File: config.mk
export PLATFORM = asap7
export DESIGN_NAME = imem_loader_flat
export DESIGN_NICKNAME = d
export VERILOG_FILES = /design/src/rtl/imem_loader_pkg.sv /design/src/rtl/imem_loader_if.sv /design/src/rtl/imem_loader_run_watchdog.sv /design/src/rtl/imem_loader.sv /design/src/flat_wrapper.sv
export SDC_FILE = /design/constraint.sdc
export NUM_CORES = 1
export LEC_CHECK = 0
export BUFFER_PORTS_ARGS = -buffer_cell BUFx2_ASAP7_75t_R
export CORE_ASPECT_RATIO = 0.8
export CORE_MARGIN = 1
export CORE_UTILIZATION = 45
export CORNER = TC
export CTS_CLUSTER_DIAMETER = 40
export DETAILED_ROUTE_END_ITERATION = 7
export GPL_TIMING_DRIVEN = 0
export PLACE_DENSITY = 0.71
export SYNTH_ARGS = -nofsm -noshare
export SYNTH_HDL_FRONTEND = slang
export SYNTH_SLANG_ARGS = --single-unit
export TNS_END_PERCENT = 50
File: constraint.sdc
# times in ps, capacitances in fF
create_clock -name clk -period 360 [get_ports clk]
set_input_delay 36 -clock clk [delete_from_list [all_inputs] [get_ports clk]]
set_output_delay 36 -clock clk [all_outputs]
set_load 1 [all_outputs]
File: src/rtl/imem_loader_pkg.sv
`default_nettype none
// =============================================================================
// Module : imem_loader_pkg
// Brief  : Shared widths, FSM state encoding and helpers for imem_loader.
// Rev    : 1.0  initial release
// =============================================================================
package imem_loader_pkg;

  // Widths shared with the instruction_memory and mips_lite instances.
  localparam int DEFAULT_ADDR_W = 9;
  localparam int DEFAULT_DATA_W = 32;

  typedef enum logic [2:0] {
    ST_IDLE  = 3'd0,
    ST_CLEAR = 3'd1,
    ST_LOAD  = 3'd2,
    ST_RUN   = 3'd3,
    ST_DONE  = 3'd4
  } state_t;

  function automatic int max_int(input int a, input int b);
    return (a > b) ? a : b;
  endfunction

endpackage
`default_nettype wire

File: src/rtl/imem_loader_if.sv
`default_nettype none
// =============================================================================
// Module : imem_loader_if
// Brief  : Valid/ready program-word stream feeding the instruction memory loader.
// Rev    : 1.0  initial release
// =============================================================================
interface imem_loader_if #(
  parameter int DATA_W = imem_loader_pkg::DEFAULT_DATA_W
) ();
  import imem_loader_pkg::*;

  logic              s_valid;
  logic              s_ready;
  logic [DATA_W-1:0] s_data;
  logic              s_last;

  modport master (output s_valid, output s_data, output s_last, input  s_ready);
  modport slave  (input  s_valid, input  s_data, input  s_last, output s_ready);

endinterface
`default_nettype wire

File: src/rtl/imem_loader_run_watchdog.sv
`default_nettype none
// =============================================================================
// Module : imem_loader_run_watchdog
// Brief  : Loadable down-counter; expired is high while the count sits at zero.
// Rev    : 1.0  initial release
// =============================================================================
module imem_loader_run_watchdog
  import imem_loader_pkg::*;
#(
  parameter int CNT_W = 8
) (
  input  wire             clk,
  input  wire             rst,
  input  wire             load,
  input  wire [CNT_W-1:0] load_val,
  output logic            expired
);

  logic [CNT_W-1:0] r_count;

  // Loading N gives N+1 cycles until expiry is acted on, counting the load cycle.
  always_ff @(posedge clk) begin
    if (rst) begin
      r_count <= '0;
    end else if (load) begin
      r_count <= load_val;
    end else if (r_count != '0) begin
      r_count <= r_count - 1'b1;
    end
  end

  assign expired = (r_count == '0);

endmodule
`default_nettype wire

File: src/rtl/imem_loader.sv
`default_nettype none
// =============================================================================
// Module : imem_loader
// Brief  : Boot sequencer: clears instruction memory, streams a program in,
//          runs the core and flags done on fetch-past-end or budget expiry.
//          Define LOADER_CHECKSUM_EN to add a running checksum output.
// Rev    : 1.0  initial release
// =============================================================================
module imem_loader
  import imem_loader_pkg::*;
#(
  parameter int ADDR_W     = DEFAULT_ADDR_W,
  parameter int DATA_W     = DEFAULT_DATA_W,
  parameter int CLR_CYCLES = 4,
  parameter int RUN_BUDGET = 4096
) (
  input  wire               clk,
  input  wire               rst,
  input  wire               start,
  imem_loader_if.slave      s,
  output logic              inst_mem_rstn,
  output logic              inst_mem_wr_en,
  output logic [ADDR_W-1:0] inst_mem_wr_addr,
  output logic [DATA_W-1:0] inst_mem_wr_data,
  input  wire               inst_mem_rd_en,
  input  wire [ADDR_W-1:0]  inst_mem_addr,
  output logic              cpu_rstn,
  output logic [ADDR_W:0]   word_count,
  output logic              overflow,
  output logic              timeout,
  output logic              done
`ifdef LOADER_CHECKSUM_EN
  ,
  output logic [DATA_W-1:0] checksum
`endif
);

  localparam int CNT_W = $clog2(max_int(CLR_CYCLES, RUN_BUDGET)) + 1;
  localparam logic [CNT_W-1:0] c_clr_load = CNT_W'(CLR_CYCLES - 1);
  localparam logic [CNT_W-1:0] c_run_load = CNT_W'(RUN_BUDGET - 1);

  state_t           r_state;
  state_t           w_state_nx;
  logic             r_last_seen;
  logic             w_wd_load;
  logic [CNT_W-1:0] w_wd_val;
  logic             w_expired;
  logic             w_ready;
  logic             w_hs;
  logic             w_wr;
  logic             w_start_ok;
  logic             w_fetch_end;

  imem_loader_run_watchdog #(.CNT_W(CNT_W)) run_watchdog (
    .clk      (clk),
    .rst      (rst),
    .load     (w_wd_load),
    .load_val (w_wd_val),
    .expired  (w_expired)
  );

  assign w_ready     = (r_state == ST_LOAD) && !r_last_seen;
  assign s.s_ready   = w_ready;
  assign w_hs        = s.s_valid && w_ready;
  // A full word_count (top bit set) means the address space is exhausted.
  assign w_wr        = w_hs && !word_count[ADDR_W];
  assign w_start_ok  = start && ((r_state == ST_IDLE) || (r_state == ST_DONE));
  assign w_fetch_end = inst_mem_rd_en && ({1'b0, inst_mem_addr} >= word_count);
  assign cpu_rstn    = (r_state == ST_RUN);

  always_ff @(posedge clk) begin
    if (rst) begin
      r_state <= ST_IDLE;
    end else begin
      r_state <= w_state_nx;
    end
  end

  always_comb begin
    w_state_nx = r_state;
    w_wd_load  = 1'b0;
    w_wd_val   = c_clr_load;
    case (r_state)
      ST_IDLE, ST_DONE: begin
        if (start) begin
          w_state_nx = ST_CLEAR;
          w_wd_load  = 1'b1;
        end
      end
      ST_CLEAR: begin
        if (w_expired) w_state_nx = ST_LOAD;
      end
      ST_LOAD: begin
        // The cycle after the last handshake carries its write (or drop).
        if (r_last_seen) begin
          w_state_nx = ST_RUN;
          w_wd_load  = 1'b1;
          w_wd_val   = c_run_load;
        end
      end
      ST_RUN: begin
        if (w_fetch_end || w_expired) w_state_nx = ST_DONE;
      end
      default: w_state_nx = ST_IDLE;
    endcase
  end

  always_ff @(posedge clk) begin
    if (rst) begin
      inst_mem_rstn    <= 1'b0;
      inst_mem_wr_en   <= 1'b0;
      inst_mem_wr_addr <= '0;
      inst_mem_wr_data <= '0;
      word_count       <= '0;
      overflow         <= 1'b0;
      timeout          <= 1'b0;
      done             <= 1'b0;
      r_last_seen      <= 1'b0;
    end else begin
      inst_mem_rstn  <= (w_state_nx != ST_CLEAR);
      inst_mem_wr_en <= w_wr;
      if (w_wr) begin
        inst_mem_wr_addr <= word_count[ADDR_W-1:0];
        inst_mem_wr_data <= s.s_data;
        word_count       <= word_count + (ADDR_W+1)'(1);
      end
      if (w_hs && word_count[ADDR_W]) overflow <= 1'b1;
      if (w_hs && s.s_last) r_last_seen <= 1'b1;
      if (w_start_ok) begin
        done        <= 1'b0;
        overflow    <= 1'b0;
        timeout     <= 1'b0;
        word_count  <= '0;
        r_last_seen <= 1'b0;
      end
      if ((r_state == ST_RUN) && (w_state_nx == ST_DONE)) begin
        done    <= 1'b1;
        timeout <= w_expired;
      end
    end
  end

`ifdef LOADER_CHECKSUM_EN
  always_ff @(posedge clk) begin
    if (rst || w_start_ok) begin
      checksum <= '0;
    end else if (w_wr) begin
      checksum <= checksum + s.s_data;
    end
  end
`endif

endmodule
`default_nettype wire
File: src/flat_wrapper.sv
// flat-port wrapper written by rule: the top's interface ports become plain ports
module imem_loader_flat import imem_loader_pkg::*;
#(
  parameter int ADDR_W     = DEFAULT_ADDR_W,
  parameter int DATA_W     = DEFAULT_DATA_W,
  parameter int CLR_CYCLES = 4,
  parameter int RUN_BUDGET = 4096
)
  (clk, rst, start, inst_mem_rstn, inst_mem_wr_en, inst_mem_wr_addr, inst_mem_wr_data, inst_mem_rd_en, inst_mem_addr, cpu_rstn, word_count, overflow, timeout, done, s_s_valid, s_s_data, s_s_last, s_s_ready);
  imem_loader_if #(.DATA_W(DATA_W)) s_i ();
  input  wire clk;
  input  wire rst;
  input  wire start;
  output logic inst_mem_rstn;
  output logic inst_mem_wr_en;
  output logic [ADDR_W-1:0] inst_mem_wr_addr;
  output logic [DATA_W-1:0] inst_mem_wr_data;
  input  wire inst_mem_rd_en;
  input  wire [ADDR_W-1:0] inst_mem_addr;
  output logic cpu_rstn;
  output logic [ADDR_W:0] word_count;
  output logic overflow;
  output logic timeout;
  output logic done;
  input wire logic [$bits(s_i.s_valid)-1:0] s_s_valid;
  input wire logic [$bits(s_i.s_data)-1:0] s_s_data;
  input wire logic [$bits(s_i.s_last)-1:0] s_s_last;
  output wire logic [$bits(s_i.s_ready)-1:0] s_s_ready;
  assign s_i.s_valid = s_s_valid;
  assign s_i.s_data = s_s_data;
  assign s_i.s_last = s_s_last;
  assign s_s_ready = s_i.s_ready;
  imem_loader #(.ADDR_W(ADDR_W), .DATA_W(DATA_W), .CLR_CYCLES(CLR_CYCLES), .RUN_BUDGET(RUN_BUDGET)) u_core (.clk(clk), .rst(rst), .start(start), .s(s_i), .inst_mem_rstn(inst_mem_rstn), .inst_mem_wr_en(inst_mem_wr_en), .inst_mem_wr_addr(inst_mem_wr_addr), .inst_mem_wr_data(inst_mem_wr_data), .inst_mem_rd_en(inst_mem_rd_en), .inst_mem_addr(inst_mem_addr), .cpu_rstn(cpu_rstn), .word_count(word_count), .overflow(overflow), .timeout(timeout), .done(done));
endmodule
== Word level (Yosys, flattened, before mapping) ==
Index checks and enable logic that the tools add are counted.

* Register bits: 73
* Input bits: 47
* Output and inout port bits: 58
* Logic and storage cells: 54

* Add/sub/neg operators: 2
* Order comparisons: 1
* Equality and inequality tests: 6
* Multiplexer cells: 15
* Reductions and logical operators: 19

{| class="wikitable"
|+ Operator list
! cell !! number
|-
| 13-bit two-way mux || 3
|-
| 13-bit zero test || 1
|-
| 13-bit nonzero test || 1
|-
| 13-bit by 1-bit subtractor with 13-bit output, second input constant || 1
|-
| 12-bit two-way mux || 1
|-
| 3-bit two-way mux || 4
|-
| 3-bit case mux with 4 select lines || 1
|-
| 10-bit by 1-bit adder with 10-bit output, second input constant || 1
|-
| 9-bit by 10-bit greater-or-equal comparator with 1-bit output || 1
|-
| 1-bit logical AND || 8
|-
| 3-bit by 2-bit equality test with 1-bit output, second input constant || 2
|-
| 3-bit equality test, second input constant || 2
|-
| 1-bit two-way mux || 5
|-
| 2-bit nonzero test || 2
|-
| 2-bit OR reduction || 2
|-
| 3-bit by 1-bit equality test with 1-bit output, second input constant || 1
|-
| 3-bit zero test || 1
|-
| 3-bit by 1-bit inequality test with 1-bit output, second input constant || 1
|-
| 1-bit zero test || 2
|-
| 1-bit logical OR || 2
|-
| 1-bit case mux with 2 select lines || 1
|}

== Depth between registers and ports, before layout ==
Gate-level depths: netlist of the first run.

* Depth in word-level cells: 8
* Depth in mapped cells: 6
* Depth with buffers taken out: 5

== Hierarchy ==
Synthesis of the first run repeated with hierarchy kept, for this count alone.

* Cell total of the unflattened synthesis: 389
* Area total of the unflattened synthesis: 50.286 µm²

{| class="wikitable"
|+ Modules (own cells, without submodules)
! module !! instances !! cells an instance !! area an instance (µm²) !! sequential area each (µm²)
|-
| imem_loader || 1 || 310 || 38.856 || 17.496
|-
| imem_loader_run_watchdog || 1 || 79 || 11.431 || 3.791
|}

== Worst setup path after synthesis of the first run ==
No wires, ideal clock.

* Kind: register to register
* From: register u_core.r_state[0]
* To: register u_core.word_count[9]
* Setup time: 21.1 ps
* Data arrival time: 260.5 ps
* Data required time: 338.9 ps
* Slack: 78.4 ps
* Stages on the path, launching flop included: 7
* Path buffers: 1
* Clock period less this slack: 281.6 ps
* Cells stage by stage: DFFHQNx1 -> NAND2x2 -> OR4x1 -> BUFx6f -> OR5x1 -> OR3x1 -> AOI21x1

* Cells in the longest elaborated chain, start to end: 4
* Elaborated cells between the ends (all ways): 9
* Those cells by class: eq/ne (2); reduce/logical (7)

{| class="wikitable"
|+ RTL lines
! what !! line !! RTL
|-
| start, declared || imem_loader.sv:42 || <nowiki>state_t r_state;</nowiki>
|-
| start signal, assigned || imem_loader.sv:75 || <nowiki>r_state <= w_state_nx;</nowiki>
|-
| 3-bit equality test (tied with other cells) || imem_loader.sv:67 || <nowiki>assign w_start_ok = start && ((r_state == ST_IDLE) || (r_state == ST_DONE));</nowiki>
|-
| 1-bit logical OR / 1-bit logical AND (equally long branches) || imem_loader.sv:67, imem_loader.sv:62 ||
|-
| 1-bit logical AND, on equally long branches || imem_loader.sv:67, imem_loader.sv:64 ||
|-
| 2-bit OR reduction (no line) / 1-bit logical AND (equally long branches) || -- ||
|-
| end signal, assigned || imem_loader.sv:125 || <nowiki>word_count <= word_count + (ADDR_W+1)'(1);</nowiki>
|-
| end, declared || imem_loader.sv:28 || <nowiki>output logic [ADDR_W:0] word_count,</nowiki>
|}

Parallel ways exist; a longest one is shown, timed or not.
A chain may end at the register's enable or synchronous reset.

== Worst setup path in the final report of the first run ==
Ends and elaborated chain as after synthesis.

==> results.md, run 1 <==
* WP data required at 410 ps
* TritonCTS clock tree: done
* Fmax at 3373 MHz
* Postcts setup bufs at 0
* Most frequent cells in the layout: BUFx2, DFFHQNx1, INVx1, OA211x2, OR2x2
* Clock H-tree levels at 3
* DP HPWL at 780.4 um
* Unrepaired setup endpoints after global routing: no
* Yosys reg bits at 73
* # IOs at 105
* Core area at 107.1 um^2
* Clk root buf: BUFx4
* Drc violations at 0
* Worst-Margin Slew at approximately 61 ps
* Skew-Pair Late Insertion Delay at 64 ps
* CP startpoint kind: register
* Final ANT Viol Nets at 0
* Distinct cell type count after synthesis at 34
* Non-filler cells, final at 573
* DR vias at 3,758
* DR iter-0 viols at 61
* Synth Instances at 385
* Die footprint at approximately 160 um^2
* Num rows at 34
* All-Layer GR Usage at 8.212%
* CP Capture Type: register
* DIE HEIGHT at 11.39 um
* CP max FO at 10
* Largest net degree at the start of global routing at 13
* # diodes at 0
* Num Clock Sinks at 73
* Pleak at approximately 60 nW
* Layout Utilization at ~57%
* Peak supply drop at roughly 0.0038 V
* Status: completed
* Synth Cell Area at 49.56 um^2
* Mean Syn Cell Area at 0.1287 um^2
* WL final at roughly 1000 um
* Max-slew headroom at 80.99%
* Nets at 547
* CTS resizes at 0
* Hold WC Path Type: input port to register
* CP arrival at 346 ps
* Min Tclk post-route at roughly 300 ps
* Vias in the first global route at 3,424
* Fillcell total at 583
* Syn_nets at 432
* Average wire per standard cell at 1.771 um
* Hold slack at between 3 and 4 ps
* Total placed cells including tap cells at 557
* Seq/Total Area, Yosys at between 40% and 50%
* Endpoints failing hold at 0
* Drt pass-1 iters at 4
* Setup TNS at 0 ps
* First-pass GRT wire length at between 1500 and 2000 um
* Synth Warn # at 1
* PortBufs at 104
* Cts hold-fix bufs at 0
* Max-cap viol count at 0
* Worst Skew at between 4 and 5 ps
* CTS clk-pin slew, worst paths at 23 ps
* Total power divided by cell area at 14,950 mW/mm^2
* Final Wtd Congestion at 0.5413
* CTS buffer count at 9
* Synthesis-to-layout area growth at 22.51%
* Final Cycle Share at 82.35%
* Ratio of cells with drive above 1 in the final layout at 51.88%
* Max-slew violations at 0
* Endpoints failing setup at 0
* Commonest non-fill, non-tap cell in the layout: BUFx2
* Total grt overflow at 0
* Starting Density at 46.28%
* Vias per Instance at around 6.6
* Max clock buf depth at 2
* CP Class: register to register
* Die width at 13.73 um
## layer usage
layer / GRT usage (%) / wire length, um / up-vias
M4: 3.880 / 107 / 56
M7: 0 / 0 / -
M5: 2.499 / 36 / 0
M3: 13.65 / 422 / 245
M1: - / - / 1492
M2: 20.38 / 448 / 1965
M6: 0 / 0 / 0
## path summary, 6_finish.rpt
check / start / endpoint / slack (ps) / depth (start not counted)
min reg2reg: u_core.overflow$_SDFFE_PP0P_ / u_core.overflow$_SDFFE_PP0P_ / 52 / 1
max: u_core.r_state[0]$_SDFF_PP0_ / u_core.word_count[9]$_SDFFE_PP0P_ / 64 / 6
min: start / u_core.r_state[2]$_SDFF_PP0_ / 3 / 3
max reg2reg: u_core.r_state[0]$_SDFF_PP0_ / u_core.word_count[9]$_SDFFE_PP0P_ / 64 / 6
## synth_stat cells
master    instances  share of area, %
AND3x2            1              0.21
INVx1            68               6.0
OA211x2          42               9.9
OR3x1            10               1.8
OAI22x1           2              0.59
OR4x1             3              0.62
OA21x2           11               2.3
AND5x1            2              0.47
AND3x1           12               2.1
XNOR2x2           6               1.9
AOI22x1           2              0.59
BUFx6f            1              0.29
AOI211x1          1              0.35
OR5x1             5               1.2
AND4x1            4              0.82
NOR2x1           17               3.0
AO21x1            8               1.4
AOI21x1          10               2.4
NAND2x2           1              0.29
AND5x2            1              0.59
BUFx3             1              0.18
XNOR2x1           2              0.71
NAND3x1           2              0.65
XOR2x2            7               2.3
NAND2x1          17               3.0
OA22x2            1              0.29
DFFHQNx1         73                43
AO22x1            1              0.26
OA31x2            1              0.44
AO32x1            1              0.24
AND2x2            9               1.6
OR2x2            39               6.9
OAI21x1           3              0.71
BUFx2            21               3.1
## sequential cells by signal, summed over array words and instances (netlist names)
name                         count
u_core.inst_mem_rstn             1
u_core.inst_mem_wr_en            1
u_core.word_count               10
u_core.overflow                  1
u_core.done                      1
u_core.inst_mem_wr_data         32
u_core.run_watchdog.r_count     13
u_core.r_state                   3
u_core.r_last_seen               1
u_core.inst_mem_wr_addr          9
u_core.timeout                   1
## area by class of cell
class	instances	area, um^2	share of cell area (%)
buffer	23	1.764	2.906
tap	68	1.983	3.266
timing repair buffer	104	7.582	12.49
clock buffer	12	1.268	2.089
clock inverter	4	0.3208	0.5283
sequential	73	21.29	35.06
multi-input combinational	221	23.53	38.76
inverter	68	2.974	4.899
## report_power, final
group          internal [mW]  switching (mW)
Clock                 0.0669          0.0859
Combinational          0.213           0.179
Sequential             0.331          0.0317
Total                  0.611           0.297
## logic make-up after synthesis
group / Yosys count / synth area share [%]
buf+inv: 91 / 9.562
flops: 73 / 42.95
simple gates: 123 / 23.18
compound gates: 83 / 19.39
xor+xnor: 15 / 4.913
## critical path, cell delays in order, from the launching register on
cell and delay, ps:
DFFHQNx1 77, NAND2x2 19, OR4x1 43, BUFx6f 24, OR5x1 64, OR3x1 40
AOI21x1 14
## stage by stage
stage / cell area [um^2] / power (mW) / worst slack [ps]
3_3_place_gp: 59.12 / 0.7612 / 66.72
4_1_cts: 60.71 / 0.9107 / 65.48
5_1_grt: 60.71 / 0.9408 / 57.15
6_report: 60.71 / 0.9077 / 63.54
3_5_place_dp: 59.12 / 0.7654 / 65.43
2_1_floorplan: 49.56 / 0.6928 / 78.35
(Power assumes the default switching activity.)
==> run 2: changes to the inputs <==
Settings changed: ABC_AREA set to 1, PLACE_DENSITY 0.71 to 0.73.
Clock period 360 ps to 250 ps, I/O delays scaled along.
==> run 2 against run 1 <==
  * The run now ends with negative setup slack unresolved
  * Via count is 10% higher
  * Die area grew 3.2%
  * Fmax rose by 11%
  * Utilization is 6.7 points higher
  * Total power increased by 54%
  * Register-to-register slack got worse by 81 ps
  * Combinational power rose by 67%
  * Final cell count up 18%
  * Routed wire length grew 14%
  * Critical path type unchanged
  * Largest cell class unchanged
==> results.md, run 2 <==
* Status: finished with violations
* Failing checks: negative setup slack
* Distinct cell type count after synthesis at 26
* Count leader, synth: OA21x2
* Largest regs: u_core.inst_mem_wr_data: 32 flops, u_core.run_watchdog.r_count: 13 flops, u_core.word_count: 10 flops
* Most frequent cells in the layout: BUFx2, OA21x2, INVx1, DFFHQNx1, BUFx3
* Synthesis-to-layout area growth at 38.39%
* Max clock buf depth at 2
* Mean Syn Cell Area at around 0.12 um^2
* Clk root buf: BUFx4
* R2R depth at 9
* Final ANT Viol Nets at 0
* Drc violations at 0
* CP Class: register to register
* Fmax at 3735 MHz
* Syn_nets at 461
* # IOs at 105
* Total grt overflow at 0
* DR iter-0 viols at 24
* Worst hold stages at 3
* # diodes at 0
* Starting Density at 45.84%
* Die footprint at 161.4 um^2
* Die width at 13.96 um
* DP Area at 61.12 um^2
* CTS clk-pin slew, worst paths at 25 ps
* Area contributors post-synth: DFFHQNx1, OA21x2, INVx1
* Average wire per standard cell at 1.705 um
* Worst Skew at 4.397 ps
* Final Wtd Congestion at 0.5452
* Largest reg by FF count: u_core.inst_mem_wr_data
* Max-slew violations at 0
* First-pass GRT wire length at 1869 um
* Crit-path leading delay family: simple AND/OR/NAND/NOR gates
* CP Cell Sequence: NAND2x2, NOR2x2, NAND2x2, NOR3x2, NAND3x2, NOR2x2, NAND2x2, NAND2x2, AOI21x1
* CP max stage cell: DFFHQNx1
* Crit path largest cell delay at 65 ps
* Yosys reg bits at 73
* Synth Cell Area at slightly above 50 um^2
* Endpoints failing hold at 0
* TritonCTS clock tree: done
* WL final at about 1200 um
* CP arrival at 318 ps
* DR vias at roughly 4,100
* Min Tclk post-route at 267.7 ps
* Max-slew headroom at 74.52%
* Pleak at 76.47 nW
* Ratio of cells with drive above 1 in the final layout at 57.07%
* Worst-Margin Slew at 81.54 ps
* Num rows at 35
* Vias per Instance at 6.117
* Vias in the first global route at ~4,000
* Hold WC Path Type: input port to register
* Stages on worst setup path at 9
* Finished Cell Area at ~71 um^2
* Commonest non-fill, non-tap cell in the layout: BUFx2
* Nets at 650
* Skew-Pair Late Insertion Delay at 63 ps
* Seq/Total Area, Yosys at 41.36%
* Num Clock Sinks at 73
* CP Capture Type: register
* Crit-path most repeated cell: NAND2x2
* Clock H-tree levels at 3
* Synth Instances at approximately 410
* Peak supply drop at between 0.005 and 0.006 V
* Unrepaired setup endpoints after global routing: yes
* DIE HEIGHT at 11.57 um
* Synth Warn # at 1
* Share of the synthesized area in the top cell type at 41.36%
* CP startpoint kind: register
* Max-cap viol count at 0
* CP max FO at 8
* Critical path buffer and inverter count at 0
* Setup WS post-layout at -17.73 ps
* DP HPWL at around 810 um
* Total power divided by cell area at 19,600 mW/mm^2
* WP data required at 300 ps
* Max reg flops at 32
* Drt pass-1 iters at 3
* Final Cycle Share at 107.1%
* FFs w/ async S/R, synth at 0%
* CTS buffer count at 9
* All-Layer GR Usage at 8.945%
* Area leader, netlist: DFFHQNx1
* PortBufs at 103
* Core area at 112.3 um^2
* Endpoints failing setup at 64
* Setup TNS at -635.1 ps
* Largest net degree at the start of global routing at 14
* Most common library cells after synthesis: OA21x2, INVx1, DFFHQNx1
* Top_reg_cell synth: DFFHQNx1
run 2: cell count changes after synthesis, moves of 5 or more:
cell	delta
AO21x1	+11
INVx1	+6
NAND2x1	+9
NAND2x2	+5
NOR2x1	+12
OA211x2	-41
OA21x2	+75
OR2x2	-37
OR5x1	-5
run 2: final timing paths:
path / startpoint / endpoint / slack, ps
worst max-delay path: u_core.run_watchdog.r_count[0]$_SDFFE_PP0P_ / u_core.run_watchdog.r_count[4]$_SDFFE_PP0P_ / -18
worst min-delay path: rst / u_core.run_watchdog.r_count[9]$_SDFFE_PP0P_ / 11
worst max register to register: u_core.run_watchdog.r_count[0]$_SDFFE_PP0P_ / u_core.run_watchdog.r_count[4]$_SDFFE_PP0P_ / -18
worst min register to register: u_core.done$_SDFFE_PP0P_ / u_core.done$_SDFFE_PP0P_ / 54
run 2: area by class of cell:
class                           count  area, um^2
Fill cell                         610       41.04
Multi-Input combinational cell    247       26.10
Sequential cell                    73       21.29
Timing Repair Buffer              177       14.13
Inverter                           75       3.339
Buffer                             20       2.435
Tap cell                           70       2.041
Clock buffer                       11       1.473
Clock inverter                      5      0.4228
run 2: cell families after synthesis:
| kind of cell | after synthesis | synth area share [%] |
|---|---|---|
| AOI/OAI and AO/OA | 128 | 25.55 |
| and+or+nand+nor | 106 | 20.11 |
| buffers and inverters | 95 | 9.235 |
| DFF | 73 | 41.36 |
| xor gates and xnor gates | 12 | 3.739 |
run 2: stage by stage:
step                worst slack [ps]  std cells  total power [mW]  hold slack, ps  util (%)
finish                        -17.73        678             1.396           10.86     63.44
global route                  -30.45        678             1.441           7.529     63.44
CTS                           -21.81        672             1.378           1.227     62.64
detailed placement            -58.43        587            0.9911           53.51     54.44
global placement              -53.80        587            0.9841           53.29     54.44
floorplan                     -35.22        414            0.9107           38.21         -
run 2: report_power, final:
group | internal (mW) | switching, mW
combinational | 0.350 | 0.306
sequential | 0.452 | 0.0353
clock | 0.122 | 0.132
total | 0.923 | 0.473
run 2: timing repair:
item,in CTS,in global routing
gates resized for setup,41,8
pin swaps,28,11
gates cloned,6,0
setup endpoints to repair,70,71
hold endpoints to repair,41,1
setup buffers,28,5
hold buffers,35,1
run 2: routing by layer:
metal	GRT usage, %	routed length (um)	share of wire, %	vias up
M1	-	-	-	1690
M2	19.97	474	41	2163
M3	17.77	540	47	221
M4	2.806	86	7.4	73
M5	3.142	55	4.8	0
M6	0	0	0	0
M7	0	0	0	-
run 2: worst reg2reg max path: stages, from the launching register on:
cell	delay [ps]
DFFHQNx1	65
NAND2x2	24
NOR2x2	16
NAND2x2	21
NOR3x2	20
NAND3x2	21
NOR2x2	24
NAND2x2	30
NAND2x2	20
AOI21x1	16
